`config.mk`:
```
export PLATFORM = ihp-sg13g2
export DESIGN_NAME = sevenseg_capture
export DESIGN_NICKNAME = d
export VERILOG_FILES = /design/src/rtl/sevenseg_capture.sv
export SDC_FILE = /design/constraint.sdc
export NUM_CORES = 1
export LEC_CHECK = 0
export ABC_AREA = 1
export BUFFER_PORTS_ARGS = -buffer_cell sg13g2_buf_2
export CORE_UTILIZATION = 63
export DETAILED_ROUTE_END_ITERATION = 12
export PLACE_DENSITY = 0.87
export SYNTH_ARGS = -nofsm -noshare
export SYNTH_HDL_FRONTEND = slang
export SYNTH_SLANG_ARGS = --single-unit
```
`constraint.sdc`:
```
create_clock -name clk -period 3.9 [get_ports clk]
set_input_delay 0.39 -clock clk [delete_from_list [all_inputs] [get_ports clk]]
set_output_delay 0.39 -clock clk [all_outputs]
set_load 0.05 [all_outputs]
```
`src/rtl/sevenseg_capture.sv`:
```
// sevenseg_capture: receive-side decoder for the multiplexed seven-segment bus.
// Samples active-low {an,seg}, accepts a digit after STABLE_CYCLES of stable
// input, decodes it to a hex nibble and emits a 16-bit frame once all four
// digit positions have been seen.
// Optional feature macro: SEVSEG_ERRCNT_EN (saturating error counter on err_cnt).
module sevenseg_capture #(
  parameter int unsigned STABLE_CYCLES = 16
) (
  input  logic        clk,
  input  logic        reset,
  input  logic [3:0]  an,
  input  logic [6:0]  seg,
  output logic [15:0] value,
  output logic        value_valid,
  output logic        err,
  output logic [7:0]  err_cnt
);

  localparam int unsigned IN_W  = 11;
  localparam int unsigned CNT_W = 8;
  localparam int unsigned DIG_W = 4;
  localparam int unsigned N_DIG = 4;

  localparam logic [CNT_W-1:0] CNT_MAX = CNT_W'(STABLE_CYCLES);
  localparam logic [CNT_W-1:0] CNT_ACC = CNT_W'(STABLE_CYCLES - 1);

  typedef enum logic {
    ST_COLLECT = 1'b0,
    ST_EMIT    = 1'b1
  } state_t;

  // Map an active-low segment code to {legal, nibble}; anything else is illegal.
  function automatic logic [DIG_W:0] seg_decode(input logic [6:0] code);
    logic [DIG_W:0] r;
    r = '0;
    case (code)
      7'h40: r = 5'h10;
      7'h79: r = 5'h11;
      7'h24: r = 5'h12;
      7'h30: r = 5'h13;
      7'h19: r = 5'h14;
      7'h12: r = 5'h15;
      7'h02: r = 5'h16;
      7'h78: r = 5'h17;
      7'h00: r = 5'h18;
      7'h10: r = 5'h19;
      7'h08: r = 5'h1A;
      7'h03: r = 5'h1B;
      7'h46: r = 5'h1C;
      7'h21: r = 5'h1D;
      7'h06: r = 5'h1E;
      7'h0E: r = 5'h1F;
      default: r = 5'h00;
    endcase
    return r;
  endfunction

  logic [IN_W-1:0]              in_c;
  logic [IN_W-1:0]              s_q;
  logic [CNT_W-1:0]             cnt_q, cnt_d;
  logic                         accept_c;
  logic [DIG_W:0]               dec_c;
  logic                         seg_legal_c;
  logic [DIG_W-1:0]             nibble_c;
  logic                         an_one_c;
  logic [1:0]                   an_idx_c;
  logic                         blank_c;

  state_t                       state_q, state_d;
  logic [N_DIG-1:0][DIG_W-1:0]  digits_q, digits_d;
  logic [N_DIG-1:0]             seen_q, seen_d;
  logic [N_DIG-1:0]             seen_upd;
  logic [15:0]                  value_q, value_d;
  logic                         err_q, err_d;

  assign in_c        = {an, seg};
  assign accept_c    = (in_c == s_q) && (cnt_q == CNT_ACC);
  assign dec_c       = seg_decode(seg);
  assign seg_legal_c = dec_c[DIG_W];
  assign nibble_c    = dec_c[DIG_W-1:0];
  assign blank_c     = (an == 4'b1111);

  // Single active anode to digit index; multiple or no zeros are not single.
  always_comb begin
    an_one_c = 1'b1;
    an_idx_c = 2'd0;
    case (an)
      4'b1110: an_idx_c = 2'd0;
      4'b1101: an_idx_c = 2'd1;
      4'b1011: an_idx_c = 2'd2;
      4'b0111: an_idx_c = 2'd3;
      default: an_one_c = 1'b0;
    endcase
  end

  // Stability counter: restart on any change, park at STABLE_CYCLES so a held
  // pattern produces exactly one accept.
  always_comb begin
    cnt_d = cnt_q;
    if (in_c != s_q) begin
      cnt_d = '0;
    end else if (cnt_q != CNT_MAX) begin
      cnt_d = cnt_q + CNT_W'(1);
    end
  end

  // Input sample register and stability counter.
  always_ff @(posedge clk) begin
    if (reset) begin
      s_q   <= '1;
      cnt_q <= '0;
    end else begin
      s_q   <= in_c;
      cnt_q <= cnt_d;
    end
  end

  // Frame FSM next-state and datapath: classify accepts, collect digits, emit.
  always_comb begin
    state_d  = ST_COLLECT;
    digits_d = digits_q;
    seen_d   = seen_q;
    seen_upd = seen_q;
    value_d  = value_q;
    err_d    = 1'b0;
    if (accept_c && !blank_c) begin
      if (!an_one_c || !seg_legal_c) begin
        err_d  = 1'b1;
        seen_d = '0;
      end else begin
        digits_d[an_idx_c] = nibble_c;
        seen_upd           = seen_q | (N_DIG'(1) << an_idx_c);
        if (seen_upd == {N_DIG{1'b1}}) begin
          value_d = digits_d;
          seen_d  = '0;
          state_d = ST_EMIT;
        end else begin
          seen_d = seen_upd;
        end
      end
    end
  end

  // Frame FSM state and registered outputs.
  always_ff @(posedge clk) begin
    if (reset) begin
      state_q  <= ST_COLLECT;
      digits_q <= '0;
      seen_q   <= '0;
      value_q  <= '0;
      err_q    <= 1'b0;
    end else begin
      state_q  <= state_d;
      digits_q <= digits_d;
      seen_q   <= seen_d;
      value_q  <= value_d;
      err_q    <= err_d;
    end
  end

  assign value       = value_q;
  assign value_valid = (state_q == ST_EMIT);
  assign err         = err_q;

`ifdef SEVSEG_ERRCNT_EN
  logic [7:0] err_cnt_q, err_cnt_d;

  // Saturating error counter, advanced together with the err pulse register.
  always_comb begin
    err_cnt_d = err_cnt_q;
    if (err_d && (err_cnt_q != 8'hFF)) begin
      err_cnt_d = err_cnt_q + 8'd1;
    end
  end

  // Error counter register; cleared only by reset.
  always_ff @(posedge clk) begin
    if (reset) begin
      err_cnt_q <= '0;
    end else begin
      err_cnt_q <= err_cnt_d;
    end
  end

  assign err_cnt = err_cnt_q;
`else
  assign err_cnt = 8'h00;
`endif

endmodule
```
Yosys cells after proc, flatten, opt, wreduce, memory -nomap -nowiden
Index checks and enable logic that the tools add are counted.
Storage, ports and cells
  bits in registers: 57
  input bits: 13
  output and inout bits: 26
  logic and storage cells: 66
Cells by class
  add/subtract/negate cells: 1
  $lt $le $gt $ge: 2
  equal/unequal tests: 25
  shift-type cells: 1
  multiplexer cells: 10
  bitwise operators: 3
  reductions and logical operators: 14
Operator list (count)
  5-bit case mux with 16 select lines: 1
  7-bit == test (second input constant): 4
  7-bit by 5-bit == test with 1-bit output (second input constant): 3
  7-bit by 6-bit == test with 1-bit output (second input constant): 3
  4-bit == test (second input constant): 5
  16-bit bitwise mux: 1
  7-bit by 2-bit == test with 1-bit output (second input constant): 2
  7-bit by 4-bit == test with 1-bit output (second input constant): 2
  4-bit 2-to-1 mux: 3
  11-bit == test: 1
  11-bit inequality test: 1
  8-bit by 1-bit adder with 8-bit output (second input constant): 1
  4-bit demux with 2-bit select: 1
  8-bit by 4-bit == test with 1-bit output (second input constant): 1
  8-bit by 5-bit inequality test with 1-bit output (second input constant): 1
  7-bit by 3-bit == test with 1-bit output (second input constant): 1
  7-bit zero test: 1
  2-bit case mux with 3 select lines: 1
  4-bit by 3-bit == test with 1-bit output (second input constant): 1
  4-bit OR: 1
  2-bit OR reduction: 2
  4-bit OR reduction: 1
  1-bit by 2-bit left shift with 4-bit output (first input constant): 1
  1-bit logical AND: 3
  9 further kinds: 14

Logic depth before layout (Yosys ltp)
Gate-level depths: netlist of the first run.
  word-level depth: 7
  gate-level depth with buffers: 15
  mapped depth without buffers: 13

Worst setup path after synthesis of the first run
Ideal clock, no wire load.
  kind: input -> register
  from: input port an[3]
  to: register value_q[13] (netlist: value[13])
  setup time: 0.121 ns
  data arrival time: 1.339 ns
  data required time: 3.779 ns
  slack: 2.441 ns
  stages: 13
  buffers on the path: 2
  cell sequence: inv_2 -> nand2_1 -> nor2_2 -> nor3_2 -> inv_2 -> nand2b_2 -> nand2_2 -> nor2_2 -> nand3_1 -> buf_4 -> buf_8 -> nand2b_2 -> nor2b_1
On the way
  cells in the longest elaborated chain, start to end: 7
  elaborated cells on any way between the ends: 25
  those cells by class: 2 x order compare; 7 x eq/ne; 1 x shift; 5 x mux; 2 x bitwise; 8 x reduce/logical
Ends and longest elaborated chain
  from (decl): RTL line 11  | input logic [3:0] an,
  4-bit by 3-bit == test with 1-bit output / 4-bit == test (equally long branches): RTL line 87  | case (an)
  2-bit case mux with 3 select lines / 4-bit OR reduction (equally long branches)
  2-bit by 3-bit less-than comparator with 1-bit output (not written as such), or another cell as far along: RTL line 131  | digits_d[an_idx_c] = nibble_c;
  1-bit logical AND (not written as such) / 1-bit zero test (equally long branches): RTL line 131, 127
  4-bit 2-to-1 mux (not written as such) / 1-bit logical OR (equally long branches): RTL line 131, 127
  4-bit demux with 2-bit select / 1-bit NOT (equally long branches)
  16-bit bitwise mux / 3-bit AND reduction (equally long branches)
  to (signal assigned): RTL line 156  | value_q <= value_d;
  to (decl): RTL line 73  | logic [15:0] value_q, value_d;
Several ways; a longest one is shown, not always the timed one.
A chain may end at the register's enable or synchronous reset.

Final worst setup path of the first run
  from: input port an[3]
  to: register value_q[14] (netlist: value[14])
Same word-level chain as after synthesis.

==> metrics.txt, run 1 <==
# TYPE chip_impl_metric gauge
chip_impl_info{name="outcome",value="finished, violations left"} 1
chip_impl_info{name="violations",value="max-fanout violations"} 1
chip_impl_metric{name="timing.final.setup_violations",unit=""} 0
chip_impl_metric{name="worst_max_slew_pin_slew",unit="ns"} 0.3281
chip_impl_info{name="yosysTopAreaCell",value="sg13g2_dfrbpq_1"} 1
chip_impl_metric{name="postSynthAreaPerCell",unit="um^2"} 13.75
chip_impl_info{name="critical_path_class",value="primary input to flop"} 1
chip_impl_metric{name="globalRoutemetal2Util",unit="%"} 22.31
chip_impl_info{name="rsz0062_at_grt",value="false"} 1
chip_impl_metric{name="maxSlewViolCount",unit=""} 0
chip_impl_metric{name="yosysUniqueCellTypes",unit=""} 29
chip_impl_info{name="critPathCaptureType",value="flop"} 1
chip_impl_metric{name="htree_levels",unit=""} 4
chip_impl_metric{name="vdd_drop_max",unit="mV"} 1.869
chip_impl_metric{name="worst-endpoint-required",unit="ns"} 4.11
chip_impl_metric{name="maxClockFrequency",unit="MHz"} 547.1
chip_impl_metric{name="die_height",unit="um"} 132.4
chip_impl_metric{name="remaining_drc_errors",unit=""} 0
chip_impl_metric{name="core-area",unit="um^2"} 9163
chip_impl_info{name="holdCritPathClass",value="primary input to flop"} 1
chip_impl_metric{name="use_metal4",unit="%"} 0
chip_impl_metric{name="avgViaCountPerCell",unit=""} 5.202
chip_impl_metric{name="static_leak",unit="nW"} 171.3
chip_impl_metric{name="maximum_capacitance_violations",unit=""} 0
chip_impl_info{name="yosys_most_used_dff",value="sg13g2_dfrbpq_1"} 1
chip_impl_metric{name="boundary_pin_count",unit=""} 39
chip_impl_metric{name="floorplan.initialDensity",unit="%"} 65.29
chip_impl_info{name="cts.root.buffer_cell",value="sg13g2_buf_4"} 1
chip_impl_metric{name="worst_skew_pair.late_latency",unit="ns"} 0.33
chip_impl_metric{name="grtUsagemetal3",unit="%"} 12.21
chip_impl_metric{name="tritoncts_num_sinks",unit=""} 57
chip_impl_metric{name="synthesis.area",unit="um^2"} 5982
chip_impl_metric{name="dp_hpwl",unit="um"} 7668
chip_impl_metric{name="die_width",unit="um"} 132.4
chip_impl_metric{name="detail-route-antenna-nets",unit=""} 0
chip_impl_metric{name="num-nets-final",unit=""} 557
chip_impl_metric{name="timing.setup.tns",unit="ns"} 0
chip_impl_metric{name="routed-via-count",unit=""} 2856
chip_impl_metric{name="dr.pass1.iters",unit=""} 5
chip_impl_metric{name="drt-initial-drc-count",unit=""} 177
chip_impl_metric{name="clock_buffers_created_by_tritoncts",unit=""} 17
chip_impl_metric{name="grt_max_degree",unit=""} 17
chip_impl_metric{name="finClkSkew",unit="ns"} 0.004765
chip_impl_info{name="busiest_layer",value="Metal2"} 1
chip_impl_metric{name="grt_remaining_overflow",unit=""} 0
chip_impl_metric{name="seq_area_frac_synth",unit="%"} 46.68
chip_impl_metric{name="timing.max_slew.rel_slack",unit="%"} 86.92
chip_impl_metric{name="final_layout_size_suffix_gt1_share",unit="%"} 12.57
chip_impl_metric{name="grt_first_pass_wirelength",unit="um"} 16390
chip_impl_metric{name="metal4WireLength",unit="um"} 483
chip_impl_info{name="synth.top_cells.by_area",value="sg13g2_dfrbpq_1 47%, sg13g2_nand2_1 12%, sg13g2_nor2_1 7.9%"} 1
chip_impl_metric{name="wirelength",unit="um"} 9558
chip_impl_metric{name="num_antenna_cells",unit=""} 0
chip_impl_metric{name="ys_seq_elements",unit=""} 57
chip_impl_metric{name="pins_over_their_fanout_limit",unit=""} 1
chip_impl_metric{name="total_power_consumption_of_the_routed_design",unit="W"} 0.001342
chip_impl_metric{name="clock_tree_buf_depth",unit=""} 2
chip_impl_metric{name="fillCellCount",unit=""} 409
chip_impl_metric{name="routabilityCongestion",unit=""} 0.4649
chip_impl_info{name="cts_tree",value="built"} 1
chip_impl_info{name="cp-start-kind",value="primary input"} 1
chip_impl_metric{name="quantity_of_i_o_buffers_inserted_on_ports",unit=""} 30
chip_impl_metric{name="fp.dieArea",unit="um^2"} 17540
chip_impl_metric{name="route.layer.metal2.wl",unit="um"} 5208
chip_impl_metric{name="wl_metal3",unit="um"} 3845
chip_impl_metric{name="postCtsHoldBufs",unit=""} 0
chip_impl_metric{name="final_min_period_over_clock_period",unit="%"} 46.87
chip_impl_metric{name="final_hold_viol_count",unit=""} 0
chip_impl_metric{name="synth-warning-count",unit=""} 1
chip_impl_metric{name="grt_antenna_before_repair",unit=""} 0
chip_impl_metric{name="grt_util_all_layers",unit="%"} 8.309
chip_impl_metric{name="finalWorstPathRequiredPeriod",unit="ns"} 1.828
chip_impl_metric{name="ctsResizeCount",unit=""} 0
chip_impl_metric{name="drt-wirelength-per-cell",unit="um"} 17.41
chip_impl_metric{name="power-per-cell-area",unit="nW/um^2"} 190.5
chip_impl_metric{name="top_cell_type_s_share_of_synthesized_area",unit="%"} 46.68
chip_impl_metric{name="clkTransAtPathRegs",unit="ns"} 0.03
chip_impl_metric{name="synthCells",unit=""} 435
chip_impl_metric{name="timing.critical_path.fanout_max",unit=""} 8
chip_impl_info{name="synth_most_common_cell",value="sg13g2_nand2_1"} 1
chip_impl_metric{name="floorplan.rows",unit=""} 25
chip_impl_metric{name="timing.critical_path.arrival",unit="ns"} 2.03
chip_impl_metric{name="grt_pass1_vias",unit=""} 2850
chip_impl_metric{name="layout-area-overhead-vs-synth",unit="%"} 17.71
chip_impl_info{name="synth.top_cells.by_count",value="96 x sg13g2_nand2_1, 65 x sg13g2_nor2_1, 57 x sg13g2_dfrbpq_1"} 1
chip_impl_metric{name="post-cts-setup-buffers",unit=""} 0
chip_impl_metric{name="tapcell.inserted",unit=""} 0
registers in the layout (all words and copies together), names as in the netlist:
signal,cells
s_q,11
value,16
value_valid,1
seen_q,4
err,1
cnt_q,8
digits_q,16
metal layers:
metal,vias to the layer above,share of wire (%)
Metal1,1565,-
Metal2,1192,54
Metal3,96,40
Metal4,3,5.1
Metal5,-,0.21
report_power, final:
part	switching [W]	internal (W)
registers	0.00000130	0.000788
logic	0.0000487	0.0000192
clock network	0.000171	0.000313
total	0.000221	0.00112
cell families (layout without fill, tap and decap cells):
group                     after synthesis  count (layout)  share of synthesized area [%]
and+or+nand+nor                       275             275                          38.13
AOI/OAI and AO/OA                      24              24                          3.699
other                                   2              65                         0.2426
xor gates and xnor gates               10              10                          2.426
muxes                                   3               3                         0.9099
buffers and inverters                  64             115                          7.916
DFF                                    57              57                          46.68
layout by cell type, fill, tap and decap left out, drive strengths merged:
| cell | instances |
|---|---|
| inv | 49 |
| tiehi | 57 |
| dfrbpq | 57 |
| nand4 | 1 |
| tielo | 8 |
| nor3 | 29 |
| nand2b | 12 |
| or2 | 1 |
| xnor2 | 6 |
| mux2 | 3 |
| xor2 | 4 |
| nor4 | 1 |
| nor2 | 69 |
| nand2 | 99 |
| buf | 66 |
| nand3 | 39 |
| o21ai | 5 |
| a22oi | 2 |
| a21oi | 17 |
| nor2b | 24 |
area by class of cell:
| type | instances | area (um^2) | area share [%] |
|---|---|---|---|
| clock buffer | 17 | 391.9 | 5.566 |
| clock inverter | 7 | 38.10 | 0.5411 |
| timing repair buffer | 49 | 410.1 | 5.823 |
| multi-input combinational | 312 | 2702 | 38.37 |
| tie | 65 | 471.7 | 6.699 |
| sequential | 57 | 2792 | 39.65 |
| inverter | 42 | 235.9 | 3.350 |
final timing paths:
path,start,end,slack [ns],cells past startpoint
setup / recovery,an[3],value[14]$_SDFFE_PP0P_,2.07,14
hold / removal,an[3],s_q[10]$_SDFF_PP1_,0.26,3
setup reg to reg,cnt_q[0]$_SDFFE_PP0P_,value[1]$_SDFFE_PP0P_,2.12,12
hold reg to reg,cnt_q[0]$_SDFFE_PP0P_,cnt_q[0]$_SDFFE_PP0P_,0.28,1
stage by stage:
| stage | instance area, um^2 | hold WS (ns) | util [%] | std cells | worst slack (ns) |
|---|---|---|---|---|---|
| finish | 7042 | 0.2555 | 76.85 | 549 | 2.072 |
| global route | 7042 | 0.2306 | 76.85 | 549 | 1.869 |
| CTS | 7042 | 0.2408 | 76.85 | 549 | 2.070 |
| detailed placement | 6612 | 0.2774 | 72.16 | 525 | 1.732 |
| global placement | 6612 | 0.2598 | 72.16 | 525 | 1.760 |
| floorplan | 6439 | 0.2456 | - | 498 | 2.441 |
critical path, stage by stage:
cell and delay [ns]:
sg13g2_buf_2 0.08, sg13g2_inv_2 0.03, sg13g2_nand2_1 0.06, sg13g2_nor2_2 0.07
sg13g2_buf_1 0.18, sg13g2_nor2_1 0.09, sg13g2_nor2_1 0.11, sg13g2_nand2_2 0.07
sg13g2_nor2_2 0.16, sg13g2_nand3_1 0.29, sg13g2_buf_1 0.19, sg13g2_buf_1 0.17
sg13g2_nand2b_2 0.05, sg13g2_nor2b_1 0.09
No activity file was read; power rests on OpenSTA's default activity.
==> run 2, diff against run 1 <==
--- a/config.mk
+++ b/config.mk
@@ -7,9 +7,9 @@
 export LEC_CHECK = 0
 export ABC_AREA = 1
 export BUFFER_PORTS_ARGS = -buffer_cell sg13g2_buf_2
-export CORE_UTILIZATION = 63
+export CORE_UTILIZATION = 53
 export DETAILED_ROUTE_END_ITERATION = 12
-export PLACE_DENSITY = 0.87
+export PLACE_DENSITY = 0.78
 export SYNTH_ARGS = -nofsm -noshare
 export SYNTH_HDL_FRONTEND = slang
 export SYNTH_SLANG_ARGS = --single-unit
==> constraint.sdc (replaced) <==
create_clock -name clk -period 1.5 [get_ports clk]
set_input_delay 0.15 -clock clk [delete_from_list [all_inputs] [get_ports clk]]
set_output_delay 0.15 -clock clk [all_outputs]
set_load 0.05 [all_outputs]
==> run 2 against run 1 <==
Compared with the run above:
- worst setup slack worse by 1.9 ns
- the run still ends with max-fanout violations unresolved
- hold slack lost 0.23 ns
- clock skew rose by 0.00088 ns
- sequential power grew to 2.6 times the previous value
==> metrics.txt, run 2 (synthesized netlist as in run 1, its figures left out) <==
# TYPE chip_impl_metric gauge
chip_impl_metric{name="final_min_period_over_clock_period",unit="%"} 89.88
chip_impl_metric{name="fillCellCount",unit=""} 589
chip_impl_metric{name="maximum_capacitance_violations",unit=""} 0
chip_impl_metric{name="maxSlewViolCount",unit=""} 0
chip_impl_metric{name="routed-via-count",unit=""} 2871
chip_impl_metric{name="timing.critical_path.arrival",unit="ns"} 1.54
chip_impl_metric{name="tritoncts_num_sinks",unit=""} 57
chip_impl_metric{name="timing.final.setup_violations",unit=""} 0
chip_impl_metric{name="power-per-cell-area",unit="nW/um^2"} 484.0
chip_impl_metric{name="htree_levels",unit=""} 4
chip_impl_metric{name="sequentialPowerShare",unit="%"} 58.7
chip_impl_info{name="cts.root.buffer_cell",value="sg13g2_buf_4"} 1
chip_impl_info{name="layout.cells.most_common_list",value="96 x sg13g2_nand2_1, 65 x sg13g2_nor2_1, 57 x sg13g2_dfrbpq_1, 57 x sg13g2_tiehi, 45 x sg13g2_inv_1"} 1
chip_impl_metric{name="grt_antenna_before_repair",unit=""} 0
chip_impl_metric{name="metal4WireLength",unit="um"} 187
chip_impl_metric{name="finClkSkew",unit="ns"} 0.005643
chip_impl_metric{name="vdd_drop_max",unit="mV"} 6.822
chip_impl_metric{name="final_layout_size_suffix_gt1_share",unit="%"} 14.18
chip_impl_metric{name="power.share.clock",unit="%"} 36.2
chip_impl_metric{name="remaining_drc_errors",unit=""} 0
chip_impl_metric{name="avgViaCountPerCell",unit=""} 5.090
chip_impl_metric{name="timing.critical_path.fanout_max",unit=""} 8
chip_impl_metric{name="tapcell.inserted",unit=""} 0
chip_impl_metric{name="clock_buffers_created_by_tritoncts",unit=""} 17
chip_impl_metric{name="quantity_of_i_o_buffers_inserted_on_ports",unit=""} 30
chip_impl_metric{name="grt_remaining_overflow",unit=""} 0
chip_impl_metric{name="power_frac_comb",unit="%"} 5.1
chip_impl_metric{name="routabilityCongestion",unit=""} 0.4777
chip_impl_info{name="critPathCaptureType",value="flop"} 1
chip_impl_metric{name="floorplan.initialDensity",unit="%"} 55.51
chip_impl_metric{name="clock_tree_buf_depth",unit=""} 2
chip_impl_metric{name="dr.pass1.iters",unit=""} 4
chip_impl_metric{name="static_leak",unit="nW"} 251.4
chip_impl_metric{name="floorplan.rows",unit=""} 27
chip_impl_info{name="cts_tree",value="built"} 1
chip_impl_metric{name="final_hold_viol_count",unit=""} 0
chip_impl_metric{name="grt_max_degree",unit=""} 17
chip_impl_info{name="timing.critical_path.max_delay_family",value="simple AND/OR/NAND/NOR gates"} 1
chip_impl_metric{name="grt_pass1_vias",unit=""} 2917
chip_impl_metric{name="timing.max_slew.rel_slack",unit="%"} 91.33
chip_impl_metric{name="num-nets-final",unit=""} 572
chip_impl_metric{name="detail-route-antenna-nets",unit=""} 0
chip_impl_info{name="outcome",value="finished, violations left"} 1
chip_impl_info{name="critical_path.slowest_cell",value="sg13g2_dfrbpq_1"} 1
chip_impl_metric{name="pins_over_their_fanout_limit",unit=""} 1
chip_impl_metric{name="boundary_pin_count",unit=""} 39
chip_impl_metric{name="total_power_consumption_of_the_routed_design",unit="W"} 0.003496
chip_impl_metric{name="power.net_switching",unit="W"} 0.0005791
chip_impl_metric{name="worst_max_slew_pin_slew",unit="ns"} 0.2174
chip_impl_metric{name="drt-initial-drc-count",unit=""} 132
chip_impl_metric{name="fp.dieArea",unit="um^2"} 19950
chip_impl_info{name="cp_cell_sequence",value="nand2_1, nor2b_2, nand3_1, nor3_2, nor2b_1, nor2b_2, buf_4, nor2_1, nor3_1"} 1
chip_impl_info{name="critical_path_class",value="flop to flop"} 1
chip_impl_metric{name="maxClockFrequency",unit="MHz"} 741.7
chip_impl_metric{name="layout.cells.non_filler",unit=""} 564
chip_impl_info{name="top_signal_layer_used",value="Metal4"} 1
chip_impl_metric{name="grt_util_all_layers",unit="%"} 7.418
chip_impl_metric{name="wl_metal3",unit="um"} 4056
chip_impl_metric{name="core-area",unit="um^2"} 10780
chip_impl_metric{name="wirelength",unit="um"} 9963
chip_impl_metric{name="die_width",unit="um"} 141.2
chip_impl_metric{name="slowest_stage_delay_cp",unit="ns"} 0.19
chip_impl_info{name="rsz0062_at_grt",value="true"} 1
chip_impl_info{name="violations",value="max-fanout violations"} 1
chip_impl_info{name="holdCritPathClass",value="primary input to flop"} 1
chip_impl_metric{name="internal_power",unit="W"} 0.002917
chip_impl_metric{name="num_antenna_cells",unit=""} 0
chip_impl_metric{name="die_height",unit="um"} 141.2
chip_impl_metric{name="sw_frac_of_total",unit="%"} 16.56
chip_impl_info{name="cp-start-kind",value="flop"} 1
chip_impl_metric{name="dp_hpwl",unit="um"} 7756
chip_impl_metric{name="worst-endpoint-required",unit="ns"} 1.69
chip_impl_metric{name="drt-wirelength-per-cell",unit="um"} 17.66
chip_impl_metric{name="finalWorstPathRequiredPeriod",unit="ns"} 1.348
chip_impl_metric{name="route.layer.metal2.wl",unit="um"} 5720
chip_impl_metric{name="dpl.cell_count",unit=""} 534
chip_impl_metric{name="critical_path_buf_inv_count",unit=""} 1
chip_impl_metric{name="grt_first_pass_wirelength",unit="um"} 16910
chip_impl_metric{name="clkTransAtPathRegs",unit="ns"} 0.03
chip_impl_info{name="mostFrequentLayoutCell",value="sg13g2_nand2_1"} 1
chip_impl_metric{name="layout-area-overhead-vs-synth",unit="%"} 20.75
chip_impl_metric{name="worst_skew_pair.late_latency",unit="ns"} 0.33
chip_impl_info{name="cell_occurring_most_often_along_the_worst_timing_path",value="sg13g2_nor2b_2"} 1
run 2: metal layers:
metal | GRT usage, % | vias up
Metal5 | 0 | -
Metal4 | 0 | 0
Metal3 | 10.87 | 52
Metal2 | 19.87 | 1230
Metal1 | - | 1589
run 2: tightest hold or removal path, cell delays in order:
cell	delay, ns
sg13g2_buf_2	0.08
sg13g2_inv_2	0.03
sg13g2_nand2_1	0.05
run 2: repair_timing:
item                       4_1_cts  5_1_grt
hold buffers                     1        0
gates resized for setup          0        7
hold endpoints to repair         1        0
setup buffers                    0        5
setup endpoints to repair        0       33
run 2: final cells by class:
cell class	instances	area, um^2	share of cell area, %
Clock buffer	17	391.9	5.426
Clock inverter	7	38.10	0.5275
Inverter	42	235.9	3.266
Multi-Input combinational cell	312	2713	37.55
Sequential cell	57	2792	38.66
Tie cell	65	471.7	6.531
Timing Repair Buffer	64	580.6	8.038
run 2: per-stage QoR:
step	worst slack [ns]	cell area (um^2)	TNS [ns]	hold slack [ns]	utilization [%]
after CTS	0.03427	7152	0	0.007649	66.36
after global routing	-0.005921	7223	-0.01144	0.006167	67.02
after detailed placement	-0.04138	6706	-0.2150	0.2589	62.22
after global placement	0.002013	6706	0	0.2574	62.22
final	0.1518	7223	0	0.02242	67.02
after floorplan	0.2739	6439	0	0.2405	-
run 2: final timing paths:
path,startpoint,cells past startpoint,slack (ns),to
setup / recovery,cnt_q[0]$_SDFFE_PP0P_,9,0.15,digits_q[10]$_SDFFE_PP0P_
hold reg to reg,cnt_q[0]$_SDFFE_PP0P_,1,0.27,cnt_q[0]$_SDFFE_PP0P_
setup reg to reg,cnt_q[0]$_SDFFE_PP0P_,9,0.15,digits_q[10]$_SDFFE_PP0P_
hold / removal,an[2],3,0.02,s_q[9]$_SDFF_PP1_
run 2: power groups by stage:
stage / combinational, W / sequential, W / clock [W]
after global placement: 0.000171 / 0.00207 / 0
after detailed placement: 0.000173 / 0.00207 / 0
after floorplan: 0.000132 / 0.00207 / 0
after CTS: 0.000176 / 0.00205 / 0.00129
final: 0.000180 / 0.00205 / 0.00126
after global routing: 0.000203 / 0.00205 / 0.00136
==> run 3, diff against run 2 <==
--- a/config.mk
+++ b/config.mk
@@ -7,9 +7,10 @@
 export LEC_CHECK = 0
 export ABC_AREA = 1
 export BUFFER_PORTS_ARGS = -buffer_cell sg13g2_buf_2
+export CAP_MARGIN = 10
 export CORE_UTILIZATION = 53
 export DETAILED_ROUTE_END_ITERATION = 12
-export PLACE_DENSITY = 0.78
+export PLACE_DENSITY = 0.85
 export SYNTH_ARGS = -nofsm -noshare
 export SYNTH_HDL_FRONTEND = slang
 export SYNTH_SLANG_ARGS = --single-unit
==> run 3 against run 2 <==
Compared with the run above:
- the flow still finishes with violations (max-fanout violations)
- first-iteration DRC count is 26% higher
- die area stayed put
- critical path depth is 3 higher
- flip-flop and latch count stayed put
- register-to-register slack hardly changed
- cell area is 0.48% lower
- critical path type unchanged
- largest power group unchanged
==> metrics.txt, run 3 (synthesized netlist as in run 1, its figures left out) <==
# TYPE chip_impl_metric gauge
chip_impl_info{name="cts_tree",value="built"} 1
chip_impl_metric{name="wirelength",unit="um"} 10320
chip_impl_metric{name="boundary_pin_count",unit=""} 39
chip_impl_metric{name="final.setup.worst_slack",unit="ns"} 0.1470
chip_impl_metric{name="power-per-cell-area",unit="nW/um^2"} 485.7
chip_impl_info{name="regToRegEndpoint",value="value[10]$_SDFFE_PP0P_"} 1
chip_impl_metric{name="sw_frac_of_total",unit="%"} 16.50
chip_impl_metric{name="final_hold_viol_count",unit=""} 0
chip_impl_info{name="layout.cells.most_common_list",value="96 x sg13g2_nand2_1, 65 x sg13g2_nor2_1, 57 x sg13g2_dfrbpq_1, 57 x sg13g2_tiehi, 45 x sg13g2_inv_1"} 1
chip_impl_metric{name="finalWorstPathRequiredPeriod",unit="ns"} 1.353
chip_impl_metric{name="timing.critical_path.fanout_max",unit=""} 7
chip_impl_metric{name="worst_skew_pair.late_latency",unit="ns"} 0.32
chip_impl_metric{name="internal_power",unit="W"} 0.002915
chip_impl_metric{name="timing.max_slew.rel_slack",unit="%"} 90.70
chip_impl_metric{name="grt_remaining_overflow",unit=""} 0
chip_impl_metric{name="num-nets-final",unit=""} 569
chip_impl_metric{name="metal4WireLength",unit="um"} 441
chip_impl_metric{name="finalHoldWorstSlack",unit="ns"} 0.02356
chip_impl_metric{name="min_path_cells",unit=""} 3
chip_impl_metric{name="floorplan.rows",unit=""} 27
chip_impl_metric{name="power.share.clock",unit="%"} 36.0
chip_impl_info{name="rsz0062_at_grt",value="false"} 1
chip_impl_metric{name="finClkSkew",unit="ns"} 0.004874
chip_impl_metric{name="grt_util_all_layers",unit="%"} 7.722
chip_impl_metric{name="num_antenna_cells",unit=""} 0
chip_impl_metric{name="floorplan.initialDensity",unit="%"} 55.51
chip_impl_metric{name="die_width",unit="um"} 141.2
chip_impl_metric{name="dp_hpwl",unit="um"} 8104
chip_impl_metric{name="clock_tree_buf_depth",unit=""} 2
chip_impl_metric{name="clkTransAtPathRegs",unit="ns"} 0.03
chip_impl_metric{name="vdd_drop_max",unit="mV"} 8.566
chip_impl_metric{name="sequentialPowerShare",unit="%"} 58.8
chip_impl_metric{name="routabilityCongestion",unit=""} 0.4664
chip_impl_metric{name="layout-area-overhead-vs-synth",unit="%"} 20.17
chip_impl_metric{name="core-area",unit="um^2"} 10780
chip_impl_metric{name="total_power_consumption_of_the_routed_design",unit="W"} 0.003492
chip_impl_metric{name="quantity_of_i_o_buffers_inserted_on_ports",unit=""} 30
chip_impl_info{name="min_to",value="s_q[9]$_SDFF_PP1_"} 1
chip_impl_metric{name="timing.critical_path.arrival",unit="ns"} 1.55
chip_impl_metric{name="drt-initial-drc-count",unit=""} 166
chip_impl_metric{name="maximum_capacitance_violations",unit=""} 0
chip_impl_metric{name="clock_buffers_created_by_tritoncts",unit=""} 17
chip_impl_metric{name="post-route-util",unit="%"} 66.70
chip_impl_metric{name="detailedPlace.worstSlack",unit="ns"} -0.09411
chip_impl_metric{name="drt-wirelength-per-cell",unit="um"} 18.40
chip_impl_metric{name="die_height",unit="um"} 141.2
chip_impl_metric{name="avgViaCountPerCell",unit=""} 5.257
chip_impl_info{name="crit-reg2reg-launch",value="cnt_q[0]$_SDFFE_PP0P_"} 1
chip_impl_info{name="critical_path_class",value="flop to flop"} 1
chip_impl_info{name="critPathCaptureType",value="flop"} 1
chip_impl_metric{name="pins_over_their_fanout_limit",unit=""} 1
chip_impl_metric{name="power_frac_comb",unit="%"} 5.2
chip_impl_metric{name="power.net_switching",unit="W"} 0.0005762
chip_impl_metric{name="static_leak",unit="nW"} 261.3
chip_impl_info{name="cts.root.buffer_cell",value="sg13g2_buf_4"} 1
chip_impl_metric{name="htree_levels",unit=""} 4
chip_impl_metric{name="grt_antenna_before_repair",unit=""} 0
chip_impl_metric{name="wl_metal3",unit="um"} 3987
chip_impl_metric{name="worst_max_slew_pin_slew",unit="ns"} 0.2331
chip_impl_info{name="worst_hold_startpoint",value="an[2]"} 1
chip_impl_info{name="top_signal_layer_used",value="Metal4"} 1
chip_impl_metric{name="routed-via-count",unit=""} 2949
chip_impl_info{name="mostFrequentLayoutCell",value="sg13g2_nand2_1"} 1
chip_impl_metric{name="worst-endpoint-required",unit="ns"} 1.70
chip_impl_metric{name="reg2regPathDepth",unit=""} 12
chip_impl_metric{name="dr.pass1.iters",unit=""} 4
chip_impl_metric{name="maxSlewViolCount",unit=""} 0
chip_impl_metric{name="final_min_period_over_clock_period",unit="%"} 90.20
chip_impl_metric{name="remaining_drc_errors",unit=""} 0
chip_impl_metric{name="detail-route-antenna-nets",unit=""} 0
chip_impl_info{name="violations",value="max-fanout violations"} 1
chip_impl_info{name="cp-start-kind",value="flop"} 1
chip_impl_metric{name="fp.dieArea",unit="um^2"} 19950
chip_impl_metric{name="maxClockFrequency",unit="MHz"} 739.1
chip_impl_info{name="holdCritPathClass",value="primary input to flop"} 1
chip_impl_metric{name="grt_pass1_vias",unit=""} 2997
chip_impl_metric{name="internal_reg_to_reg_setup_slack",unit="ns"} 0.15
chip_impl_metric{name="grt_first_pass_wirelength",unit="um"} 17430
chip_impl_metric{name="final_layout_size_suffix_gt1_share",unit="%"} 14.44
chip_impl_info{name="outcome",value="finished, violations left"} 1
chip_impl_metric{name="grt_max_degree",unit=""} 17
chip_impl_metric{name="timing.final.setup_violations",unit=""} 0
chip_impl_metric{name="route.layer.metal2.wl",unit="um"} 5890
chip_impl_metric{name="tritoncts_num_sinks",unit=""} 57
chip_impl_metric{name="tapcell.inserted",unit=""} 0
-- run 3: cell count changes in the layout (fill, tap and decap cells not counted), sizes merged --
cell	previous run	this run
buf	80	77
-- run 3: worst max-delay path by stage --
stage / from / endpoint / cells after the start
2_1_floorplan: cnt_q[0]$_SDFFE_PP0P_ / digits_q[0]$_SDFFE_PP0P_ / 10
3_3_place_gp: seg[3] / value[8]$_SDFFE_PP0P_ / 13
3_5_place_dp: seg[3] / value[10]$_SDFFE_PP0P_ / 13
4_1_cts: cnt_q[0]$_SDFFE_PP0P_ / value[10]$_SDFFE_PP0P_ / 11
5_1_grt: cnt_q[6]$_SDFFE_PP0P_ / value[10]$_SDFFE_PP0P_ / 11
6_report: cnt_q[0]$_SDFFE_PP0P_ / value[10]$_SDFFE_PP0P_ / 12
-- run 3: per-stage QoR --
stage	cell area [um^2]	cells	TNS, ns
finish	7189	561	0
global route	7189	561	0
CTS	7131	557	0
detailed placement	6684	532	-0.4457
global placement	6684	532	0
floorplan	6439	498	0
-- run 3: area by class of cell --
cell class	instances	area (um^2)
fillers	546	3589
flip-flops and latches	57	2792
multi-input cells	312	2713
repair buffers	61	546.1
tie cells	65	471.7
clock buffers	17	391.9
inverters	42	235.9
clock inverters	7	38.10
-- run 3: repair_timing --
item	in CTS	in global routing
setup buffers	0	4
endpoints found under the hold margin	2	0
hold buffers	1	0
endpoints found under the setup margin	0	33
gates resized for setup	0	6
-- run 3: per-layer routing --
metal   up-vias  GRT usage (%)
Metal1     1585              -
Metal2     1265          20.97
Metal3       99          10.99
Metal4        0         0.1399
Metal5        -              0
-- run 3: power groups by stage --
| stage | Clock (W) | Combinational (W) | Sequential [W] |
|---|---|---|---|
| floorplan | 0 | 0.000132 | 0.00207 |
| finish | 0.00126 | 0.000181 | 0.00205 |
| CTS | 0.00129 | 0.000176 | 0.00205 |
| global placement | 0 | 0.000170 | 0.00207 |
| global route | 0.00135 | 0.000205 | 0.00205 |
| detailed placement | 0 | 0.000173 | 0.00207 |
-- run 3: worst max-delay path: stages (launching register included) --
cell,delay [ns]
sg13g2_dfrbpq_1,0.19
sg13g2_nand2_1,0.08
sg13g2_nor2b_2,0.08
sg13g2_inv_1,0.05
sg13g2_nor2b_2,0.05
sg13g2_nand3_1,0.11
sg13g2_nor3_2,0.12
sg13g2_nand3_1,0.12
sg13g2_buf_4,0.10
sg13g2_buf_4,0.08
sg13g2_buf_2,0.11
sg13g2_nand3_1,0.06
sg13g2_nand2_1,0.07
